**src/rtl/hazard_scoreboard_unit.sv**
```systemverilog
`default_nettype none
// ============================================================================
// Module   : hazard_scoreboard_unit
// Brief    : Hazard unit for the 5-stage pipeline. Covers E/D forwarding,
//            load-use and branch-compare stalls, a per-register pending-write
//            scoreboard for variable-latency long ops, and a limit on how many
//            long ops may be in flight. Drives the F/D stall and E flush.
// Revision : 1.0 - initial release
// ============================================================================
module hazard_scoreboard_unit #(
    parameter int REG_AW   = 5,
    parameter int MAX_LONG = 4,
    parameter int CNT_W    = 16
) (
    input  logic              clk,
    input  logic              rst_n,
    input  logic              sig_branch_d,
    input  logic              sig_long_d,
    input  logic [REG_AW-1:0] rs_d,
    input  logic [REG_AW-1:0] rt_d,
    input  logic [REG_AW-1:0] rs_e,
    input  logic [REG_AW-1:0] rt_e,
    input  logic [REG_AW-1:0] write_reg_e,
    input  logic [REG_AW-1:0] write_reg_m,
    input  logic [REG_AW-1:0] write_reg_w,
    input  logic              sig_reg_write_e,
    input  logic              sig_reg_write_m,
    input  logic              sig_reg_write_w,
    input  logic              sig_mem_to_reg_e,
    input  logic              sig_mem_to_reg_m,
    input  logic              long_issue_e,
    input  logic              long_done_w,
    input  logic [REG_AW-1:0] long_dest_w,
    output logic              stall_f,
    output logic              stall_d,
    output logic              flush_e,
    output logic              forward_a_d,
    output logic              forward_b_d,
    output logic [1:0]        forward_a_e,
    output logic [1:0]        forward_b_e,
    output logic [CNT_W-1:0]  stall_count,
    output logic [REG_AW:0]   long_busy
);

    localparam int              c_nreg     = 2 ** REG_AW;
    localparam logic [REG_AW:0] c_max_long = (REG_AW + 1)'(MAX_LONG);
    localparam logic [REG_AW:0] c_lb_one   = (REG_AW + 1)'(1);
    localparam logic [CNT_W-1:0] c_sc_one  = CNT_W'(1);
    localparam logic [c_nreg-1:0] c_bit0   = c_nreg'(1);

    logic [c_nreg-1:0] r_busy;
    logic [REG_AW:0]   r_long_busy;
    logic [CNT_W-1:0]  r_stall_count;

    logic [c_nreg-1:0] w_set_mask;
    logic [c_nreg-1:0] w_clr_mask;
    logic [c_nreg-1:0] w_busy_eff;
    logic              w_lwstall;
    logic              w_brstall;
    logic              w_sbstall;
    logic              w_limstall;
    logic              w_stall;
    logic              w_fwd_a_d;
    logic              w_fwd_b_d;
    logic [1:0]        w_fwd_a_e;
    logic [1:0]        w_fwd_b_e;
    logic [REG_AW:0]   w_long_busy_nxt;

    // Scoreboard masks; the W-stage clear is visible to D in the same cycle
    // because the register file writes in the first half-cycle.
    always_comb begin
        w_set_mask = '0;
        w_clr_mask = '0;
        if (long_issue_e && (write_reg_e != '0))
            w_set_mask = c_bit0 << write_reg_e;
        if (long_done_w)
            w_clr_mask = c_bit0 << long_dest_w;
        w_busy_eff = r_busy & ~w_clr_mask;
    end

    // Forwarding muxes; register 0 never matches, M beats W.
    always_comb begin
        w_fwd_a_d = sig_reg_write_m && (rs_d != '0) && (rs_d == write_reg_m);
        w_fwd_b_d = sig_reg_write_m && (rt_d != '0) && (rt_d == write_reg_m);
        w_fwd_a_e = 2'b00;
        w_fwd_b_e = 2'b00;
        if (sig_reg_write_m && (rs_e != '0) && (rs_e == write_reg_m))
            w_fwd_a_e = 2'b10;
        else if (sig_reg_write_w && (rs_e != '0) && (rs_e == write_reg_w))
            w_fwd_a_e = 2'b01;
        if (sig_reg_write_m && (rt_e != '0) && (rt_e == write_reg_m))
            w_fwd_b_e = 2'b10;
        else if (sig_reg_write_w && (rt_e != '0) && (rt_e == write_reg_w))
            w_fwd_b_e = 2'b01;
    end

    // Stall sources; rt_d doubles as the D destination for the WAW check.
    always_comb begin
        w_lwstall  = sig_mem_to_reg_e && (write_reg_e != '0) &&
                     ((rs_d == write_reg_e) || (rt_d == write_reg_e));
        w_brstall  = sig_branch_d &&
                     ((sig_reg_write_e && (write_reg_e != '0) &&
                       ((rs_d == write_reg_e) || (rt_d == write_reg_e))) ||
                      (sig_mem_to_reg_m && (write_reg_m != '0) &&
                       ((rs_d == write_reg_m) || (rt_d == write_reg_m))));
        w_sbstall  = w_busy_eff[rs_d] || w_busy_eff[rt_d];
        w_limstall = sig_long_d && (r_long_busy == c_max_long) && !long_done_w;
        w_stall    = w_lwstall || w_brstall || w_sbstall || w_limstall;
    end

    // In-flight counter: issue and done together leave it unchanged, and an
    // overflow/underflow holds the count.
    always_comb begin
        w_long_busy_nxt = r_long_busy;
        if (long_issue_e && !long_done_w && (r_long_busy != c_max_long))
            w_long_busy_nxt = r_long_busy + c_lb_one;
        else if (long_done_w && !long_issue_e && (r_long_busy != '0))
            w_long_busy_nxt = r_long_busy - c_lb_one;
    end

    // Scoreboard state; clear before set so issue+done on one register leaves it busy.
    always_ff @(posedge clk or negedge rst_n) begin
        if (!rst_n) begin
            r_busy      <= '0;
            r_long_busy <= '0;
        end else begin
            r_busy      <= (r_busy & ~w_clr_mask) | w_set_mask;
            r_long_busy <= w_long_busy_nxt;
        end
    end

    // Saturating count of stalled cycles.
    always_ff @(posedge clk or negedge rst_n) begin
        if (!rst_n)
            r_stall_count <= '0;
        else if (w_stall && !(&r_stall_count))
            r_stall_count <= r_stall_count + c_sc_one;
    end

    // Combinational outputs are forced low while reset is held.
    assign stall_f     = w_stall & rst_n;
    assign stall_d     = w_stall & rst_n;
    assign flush_e     = w_stall & rst_n;
    assign forward_a_d = w_fwd_a_d & rst_n;
    assign forward_b_d = w_fwd_b_d & rst_n;
    assign forward_a_e = w_fwd_a_e & {2{rst_n}};
    assign forward_b_e = w_fwd_b_e & {2{rst_n}};
    assign stall_count = r_stall_count;
    assign long_busy   = r_long_busy;

    // Protocol checks on the in-flight counter.
    a_no_overflow: assert property (@(posedge clk) disable iff (!rst_n)
        !(long_issue_e && !long_done_w && (r_long_busy == c_max_long)));
    a_no_underflow: assert property (@(posedge clk) disable iff (!rst_n)
        !(long_done_w && !long_issue_e && (r_long_busy == '0)));

endmodule
`default_nettype wire
```
**config.mk**
```make
export PLATFORM = asap7
export DESIGN_NAME = hazard_scoreboard_unit
export DESIGN_NICKNAME = d
export VERILOG_FILES = /design/src/rtl/hazard_scoreboard_unit.sv
export SDC_FILE = /design/constraint.sdc
export NUM_CORES = 1
export LEC_CHECK = 0
export BUFFER_PORTS_ARGS = -buffer_cell BUFx2_ASAP7_75t_R
export CAP_MARGIN = 40
export CORE_UTILIZATION = 55
export CORNER = TC
export CTS_CLUSTER_DIAMETER = 5
export DETAILED_ROUTE_END_ITERATION = 12
export MAX_ROUTING_LAYER = M5
export PLACE_DENSITY = 0.78
export SLEW_MARGIN = 5
export SYNTH_ARGS = -nofsm -noshare
export SYNTH_HDL_FRONTEND = slang
export SYNTH_SLANG_ARGS = --single-unit
```
**constraint.sdc**
```tcl
# times in ps, capacitances in fF
create_clock -name clk -period 630 [get_ports clk]
set_input_delay 126 -clock clk [delete_from_list [all_inputs] [get_ports clk]]
set_output_delay 126 -clock clk [all_outputs]
set_load 5 [all_outputs]
```
# After elaboration in Yosys (flattened, before gate mapping)
# Index checks and enable logic that the tools add are counted.
[op_classes]
add_sub_neg = 3
n_lt_le_gt_ge = 2
eq_ne = 10
shift = 2
muxes = 12
n_bitwise = 8
n_reduce_logical = 46
[ops]
columns = ["cell", "count"]
rows = [
  ["$mux W32", 2],
  ["$shl A1 B5 Y32 const A", 2],
  ["$eq A5 B5 Y1", 8],
  ["$and A32 B32 Y32", 1],
  ["$not A32 Y32", 1],
  ["$or A32 B32 Y32", 1],
  ["$reduce_bool A5 Y1", 6],
  ["$logic_and A1 B1 Y1", 27],
  ["$add A16 B1 Y16 const B", 1],
  ["$reduce_and A16 Y1", 1],
  ["$lt A5 B6 Y1 const B", 2],
  ["$mux W6", 2],
  ["$bmux W1 S5", 2],
  ["$logic_or A1 B1 Y1", 7],
  ["$add A6 B1 Y6 const B", 1],
  ["$eq A6 B3 Y1 const B", 1],
  ["$ne A6 B3 Y1 const B", 1],
  ["$reduce_bool A6 Y1", 1],
  ["$sub A6 B1 Y6 const B", 1],
  ["$and A2 B2 Y2", 2],
  ["$mux W1", 4],
  ["$mux W2", 2],
  ["$and A1 B1 Y1", 3],
  ["$logic_not A1 Y1", 3],
  ["$reduce_bool A2 Y1", 1],
]
[word_totals]
regBits = 54
in_bits = 51
output_inout_bits = 31
word_cells = 86

# Longest topological paths before layout
# Gate-level depths: netlist of run 1.
[logic_depth]
depth_word = 10
depth_mapped = 11
mapped_depth_nobuf = 8

# Worst setup path after synthesis of run 1
# No wires, ideal clock.
[synth_timing]
kind = "input-to-output"
from = "input port rs_d[0]"
to = "output port stall_d"
arrival_ps = 462.7
setup_slack_ps = 41.3
stages = 10
path_buffers = 3
cell_sequence = "BUFx3 XOR2x2 OR4x1 OR3x1 AO33x2 AO22x1 OR4x2 BUFx6f AND2x2 BUFx2"
[synth_between]
elab_chain_len = 9
[synth_rtl]
columns = ["element", "line", "source"]
rows = [
  ["from (decl)", "19", "input logic [REG_AW-1:0] rs_d,"],
  ["parallel branches: the longest is 6 deep, another holds $bmux W1 S5", "n/a", ""],
  ["$logic_or A1 B1 Y1 * (2 in a row)", "108", "w_stall = w_lwstall || w_brstall || w_sbstall || w_limstall;"],
  ["$and A1 B1 Y1 *", "n/a", ""],
  ["to (decl)", "35", "output logic stall_d,"],
]
# Every way passes the cells marked *. The select of a mux whose other input is x is not followed.

# Worst setup path in the final report of run 1
[layout_timing]
from = "input port long_dest_w[0]"
to = "output port stall_d"
[layout_between]
elab_chain_len = 10
[layout_rtl]
columns = ["element", "line", "source"]
rows = [
  ["from (decl)", "33", "input logic [REG_AW-1:0] long_dest_w,"],
  ["$shl A1 B5 Y32 *", "77", "w_clr_mask = c_bit0 << long_dest_w;"],
  ["$mux W32 *", "76", "if (long_done_w)"],
  ["$not A32 Y32 *", "78", "w_busy_eff = r_busy & ~w_clr_mask;"],
  ["$and A32 B32 Y32 *", "78", ""],
  ["$bmux W1 S5", "106", "w_sbstall = w_busy_eff[rs_d] || w_busy_eff[rt_d];"],
  ["$mux W1 (implied by the code)", "106", ""],
  ["$logic_or A1 B1 Y1 *", "106", ""],
  ["$logic_or A1 B1 Y1 * (2 in a row)", "108", ""],
  ["$and A1 B1 Y1 *", "142", "assign stall_d = w_stall & rst_n;"],
]
# Every way passes the cells marked *; elsewhere a longest branch is shown, timed or not. The select of a mux whose other input is x is not followed.

==> reports/summary.txt, run 1 <==
run status - completed
CTS Sinks - 54
power share of the sequential group - 39.4%
slew of the pin with the lowest slew margin - 119 ps
cell area after synthesis - 70.1 um^2
class of the tightest hold or removal check - reg2reg
first-pass GRT wire length - 2620 um
crit-path leading delay family - simple AND/OR/NAND/NOR gates
CP Capture Type - primary output
internal reg-to-reg setup slack - 202 ps
count of buffers from port buffering - 81
via total after detailed routing - 5712
setup bufs post-CTS - 0
share of post-route cells with drive strength above 1 - 34.3%
Synthesis Warnings - 1
Hold Fails Final Rpt - 0
clock power share - 16.5%
number of routed nets with antenna violations - 0
Overflow after GRT - 0
hold-fix buffers at CTS - 0
kind of critical path - in2out
RSZ-0062 raised after global routing - false
fin nets - 692
final cell utilization of the core - 64.2%
Worst setup SP type - primary input
Fmax achieved - 1.67 GHz
maximum clock skew at final layout - 5.75 ps
Hold Path Origin - stall_count[5]$_DFFE_PN0P_
worst-skew pair later-pin latency - 64 ps
TritonCTS clock tree - done
CP cell instances - BUFx2 -> INVx1 -> OR5x1 -> AO221x1 -> AO33x2 -> AO22x1 -> OR4x2 -> AND2x2 -> BUFx2
relative contribution of combinational cells to total power - 44.2%
Crit Reg-Reg Startpoint - stall_count[3]$_DFFE_PN0P_
routed vias/inst - 7.89
Initial DRC Count - 114
TritonCTS buffer count - 5
async set-or-reset flop fraction in the synthesized netlist - 100%
signed area change from the synthesized netlist to the final layout - 13.9%
worst min-delay path endpoint - stall_count[5]$_DFFE_PN0P_
library cell appearing most often on the critical path - BUFx2
per-cell routed wire length - 2.31 um
Sw Ratio - 40.0%
quantity of gates resized following cts - 0
maximum fanout encountered on the critical timing path - 14
slowest cell on the critical path - OR5x1
cell type contributing the most total cell area after synthesis - DFFASRHQNx1
number of global-route vias before repair - 5183
clock tree buffer depth - 2
cell depth of the worst hold path - 1
Finish-stage setup viols - 0
H-Tree Depth - 2
Cell Count, Final, Fillers Out - 724
Net Switching - 0.138 mW
share of Yosys cell area claimed by the top area cell type - 29.2%
Most used DFF post-synth - DFFASRHQNx1
delay of the slowest cell on the worst path - 59 ps
power density cells - 4310 nW/um^2
buffers and inverters on the worst path - 3
Initial Util - 56.4%
dominant cells by area after synthesis - DFFASRHQNx1, XNOR2x2, NOR2x1, AND3x1, INVx1
crit path DAT - 473 ps
Max-Cap Viols - 0
Final Cycle Share - 95.1%
root cell of the clock tree - BUFx4
final-layout setup total negative slack - 0 ps
maximum VDD drop - 2.98 mV
minimum clock period - 599 ps
number of placement rows - 41
total of flip-flops plus latches after synthesis - 54
Placed Cells - 716
number of unique standard cell types used by synthesis - 48
Total Routing Usage GR - 14.9%
Die X-Extent - 13.3 um
standard cell area after detailed placement - 79.0 um^2
routability congestion estimate - 0.688
maximum number of pins on one net before global-route repair - 38
1st-pass router iterations - 4
summed area of non-filler cells in the final layout - 79.9 um^2
number of remaining DRC errors - 0
drt total wl - 1680 um
mean post-synth cell area - 0.134 um^2
overall die area - 177 um^2
Filler Cells Inserted - 668
Leakage Power - 55.7 nW
clock slew seen by the registers of the worst setup and hold paths - 35 ps
Max-Slew Margin vs Limit - 63.0%
count of pins over their slew limit - 0
sequential area share after synthesis - 29.2%
number of top-level pins - 82
logic depth of the worst register-to-register path - 8
die height - 13.3 um
destination of the worst register-to-register timing path - stall_count[8]$_DFFE_PN0P_
floorplan core area - 124 um^2
detailed placer's ending HPWL - 1310 um
required time of the critical path - 504 ps
diodes inserted - 0
design internal power - 0.207 mW
synthesized instance count - 522
-- synth_stat cells (all sizes together), types with 2 or more instances --
cell type  number
XNOR2          60
AO32            2
NOR2           36
BUF            29
AND3           34
AOI22           2
AND5           15
INV            67
AO31            4
OAI21           3
OA211           2
OR5            12
DFFASRHQN      54
AO21           23
OR3            10
AOI211          2
OA21            8
OA33            2
NAND2          24
AO33            2
OR4            19
AO221           9
AND2           30
AOI21           3
AO22           17
AOI221         12
OA31            5
OR2            10
OAI22           3
AND4           15
-- per-layer routing --
| metal | vias up | routed length, um | GRT usage, % |
|---|---|---|---|
| M7 | - | 0 | - |
| M4 | 82 | 186 | 2.69 |
| M6 | 0 | 0 | - |
| M1 | 2037 | - | - |
| M3 | 475 | 848 | 23.7 |
| M2 | 3118 | 560 | 25.3 |
| M5 | 0 | 79 | 4.01 |
-- cells by family after synthesis --
family | Yosys count | share of synthesized area, %
other | 1 | 0.0624
buffers and inverters | 96 | 7.65
AOI/OAI and AO/OA | 103 | 20.6
and+or+nand+nor | 207 | 28.3
xor gates and xnor gates | 61 | 14.1
DFF | 54 | 29.2
-- metrics by stage --
stage	total power, mW	setup WS, ps	hold WS, ps
2_1_floorplan	0.259	41.3	59.1
3_3_place_gp	0.287	41.6	60.8
3_5_place_dp	0.289	37.6	61.7
4_1_cts	0.344	37.5	60.5
5_1_grt	0.355	23.2	62.7
6_report	0.345	30.9	60.2
-- worst register-to-register path, stage delays in order (launching register included) --
cell	delay [ps]
DFFASRHQNx1	83
OR5x1	59
OR5x1	56
OR4x1	44
OR2x2	28
OR4x1	65
AND3x1	39
AND3x1	25
XNOR2x1	13
-- worst max-delay path by stage --
stage | cells past startpoint | slack, ps | end | start
finish | 9 | 31 | stall_d | long_dest_w[0]
global route | 9 | 23 | stall_d | long_dest_w[0]
CTS | 9 | 38 | stall_d | long_dest_w[0]
detailed placement | 9 | 38 | stall_d | long_dest_w[0]
global placement | 9 | 42 | stall_d | long_dest_w[0]
floorplan | 10 | 41 | stall_d | rs_d[0]
-- flip-flops by register name, indices dropped and copies added, names as in the netlist --
| name | count |
|---|---|
| long_busy | 6 |
| r_busy | 32 |
| stall_count | 16 |
-- power by group through the flow --
stage	clock, mW	combinational (mW)	sequential [mW]
finish	0.0567	0.152	0.136
global route	0.0605	0.158	0.137
CTS	0.0575	0.151	0.136
detailed placement	0	0.151	0.138
global placement	0	0.149	0.138
floorplan	0	0.123	0.136
-- cell type report --
| cell class | count | area [um^2] | area share [%] |
|---|---|---|---|
| Clock buffer | 5 | 0.510 | 0.639 |
| Clock inverter | 3 | 0.350 | 0.438 |
| Inverter | 67 | 2.95 | 3.69 |
| Multi-Input combinational cell | 371 | 44.3 | 55.4 |
| Sequential cell | 54 | 20.5 | 25.6 |
| Tap cell | 82 | 2.39 | 2.99 |
| Tie cell | 54 | 2.36 | 2.96 |
| Timing Repair Buffer | 88 | 6.58 | 8.23 |
-- cells in the final DEF (no fill, tap or decap), drive strengths merged, types with 5 or more instances in the layout --
cell	count
AO221	9
OR2	10
AND5	15
TIEHI	54
DFFASRHQN	54
INV	70
OR4	19
NOR2	36
OA21	8
XNOR2	60
OR3	10
AND2	30
AO22	17
AO21	23
OR5	12
AND3	34
BUF	93
NAND2	24
OA31	5
AND4	15
AOI221	12
(Power assumes the default switching activity.)
==> inputs of run 2 (changes only) <==
Settings changed: CORE_ASPECT_RATIO set to 1.25.
Clock period 630 ps to 610 ps, I/O delays scaled along.
==> reports/summary.txt, run 2 (synthesis gave the netlist of run 1 again) <==
number of global-route vias before repair - 5303
class of the tightest hold or removal check - reg2reg
most common cell after layout, fill and taps aside - BUFx2
diodes inserted - 0
setup bufs post-CTS - 0
Final Cycle Share - 95.6%
floorplan core area - 125 um^2
crit path DAT - 461 ps
TritonCTS clock tree - done
most flop-heavy register - r_busy
Fmax achieved - 1.72 GHz
Overflow after GRT - 0
Placed Cells - 729
fin nets - 695
kind of critical path - in2out
Cell Count, Final, Fillers Out - 737
Filler Cells Inserted - 695
combined flip-flop and latch cell area - 20.5 um^2
number of routed nets with antenna violations - 0
Leakage Power - 55.8 nW
detailed placer's ending HPWL - 1420 um
CTS Sinks - 54
most frequent cells in the layout - BUFx2, INVx1, DFFASRHQNx1, TIEHIx1, XNOR2x2
Max-Cap Viols - 0
maximum number of pins on one net before global-route repair - 32
via total after detailed routing - 5604
Hold Path Origin - stall_count[0]$_DFFE_PN0P_
TritonCTS buffer count - 5
number of flip-flops in the largest register - 32
number of top-level pins - 82
minimum clock period - 583 ps
share of post-route cells with drive strength above 1 - 34.6%
clock slew seen by the registers of the worst setup and hold paths - 30 ps
first-pass GRT wire length - 2730 um
overall die area - 177 um^2
number of placement rows - 46
CP Capture Type - primary output
number of remaining DRC errors - 0
final-layout setup total negative slack - 0 ps
multi-input combinational cell area - 44.3 um^2
Initial Util - 56.2%
Total Routing Usage GR - 15.8%
Initial DRC Count - 140
count of pins over their slew limit - 0
Hold Fails Final Rpt - 0
Die X-Extent - 12.1 um
power density cells - 4380 nW/um^2
routability congestion estimate - 0.775
hold-fix buffers at CTS - 0
RSZ-0062 raised after global routing - false
Worst setup SP type - primary input
slew of the pin with the lowest slew margin - 138 ps
Max-Slew Margin vs Limit - 56.8%
quantity of gates resized following cts - 0
Crit Reg-Reg Startpoint - stall_count[3]$_DFFE_PN0P_
1st-pass router iterations - 4
maximum clock skew at final layout - 4.22 ps
routed vias/inst - 7.60
required time of the critical path - 488 ps
H-Tree Depth - 2
drt total wl - 1770 um
maximum fanout encountered on the critical timing path - 18
per-cell routed wire length - 2.41 um
die height - 14.6 um
Finish-stage setup viols - 0
count of buffers from port buffering - 81
maximum VDD drop - 1.30 mV
worst-skew pair later-pin latency - 60 ps
root cell of the clock tree - BUFx4
run status - completed
critical path launch point - long_dest_w[4]
signed area change from the synthesized netlist to the final layout - 14.5%
clock tree buffer depth - 2
[run 2: worst max-delay path, cell delays in order]
cell and delay (ps):
BUFx2 39, INVx1 38, OR4x1 50, AO221x1 33
AO222x2 43, AO22x1 28, OR4x2 48, AND2x2 25
BUFx2 29
[run 2: cell type report]
cell class,instances,area share (%)
clock inverters,2,0.200
flip-flops and latches,54,25.5
clock buffers,6,0.726
well taps,92,3.34
tie cells,54,2.94
repair buffers,91,8.52
inverters,67,3.67
multi-input cells,371,55.1
[run 2: path summary, 6_finish.rpt]
kind / to / slack, ps / cells after the start
max in group asynchronous: r_busy[5]$_DFF_PN0_ / 424 / 2
setup reg to reg: stall_count[9]$_DFFE_PN0P_ / 185 / 8
hold reg to reg: stall_count[0]$_DFFE_PN0P_ / 60 / 1
min in group asynchronous: r_busy[12]$_DFF_PN0_ / 77 / 1
hold / removal: stall_count[0]$_DFFE_PN0P_ / 60 / 1
setup / recovery: stall_f / 27 / 9
[run 2: power by group]
group,leakage (nW),internal [mW],switching (mW),total (mW)
Clock,0.844,0.0181,0.0345,0.0526
Combinational,44.9,0.0743,0.0844,0.159
Sequential,10.1,0.121,0.0193,0.140
[run 2: metrics by stage]
stage	instance area (um^2)	setup WS, ps	hold slack [ps]	power (mW)	util, %
global route	80.3	21.9	63.2	0.362	64.4
floorplan	72.4	29.3	59.1	0.268	-
global placement	79.5	38.5	61.2	0.298	63.8
CTS	80.3	35.6	60.9	0.351	64.4
finish	80.3	27.0	60.4	0.352	64.4
detailed placement	79.5	36.7	62.2	0.300	63.8
[run 2: metal layers]
| layer | vias up | wire length [um] | GRT usage (%) |
|---|---|---|---|
| M1 | 2041 | - | - |
| M2 | 3020 | 559 | 24.9 |
| M3 | 453 | 935 | 26.7 |
| M4 | 90 | 168 | 1.80 |
| M5 | 0 | 111 | 5.27 |
| M6 | 0 | 0 | - |
| M7 | - | 0 | - |
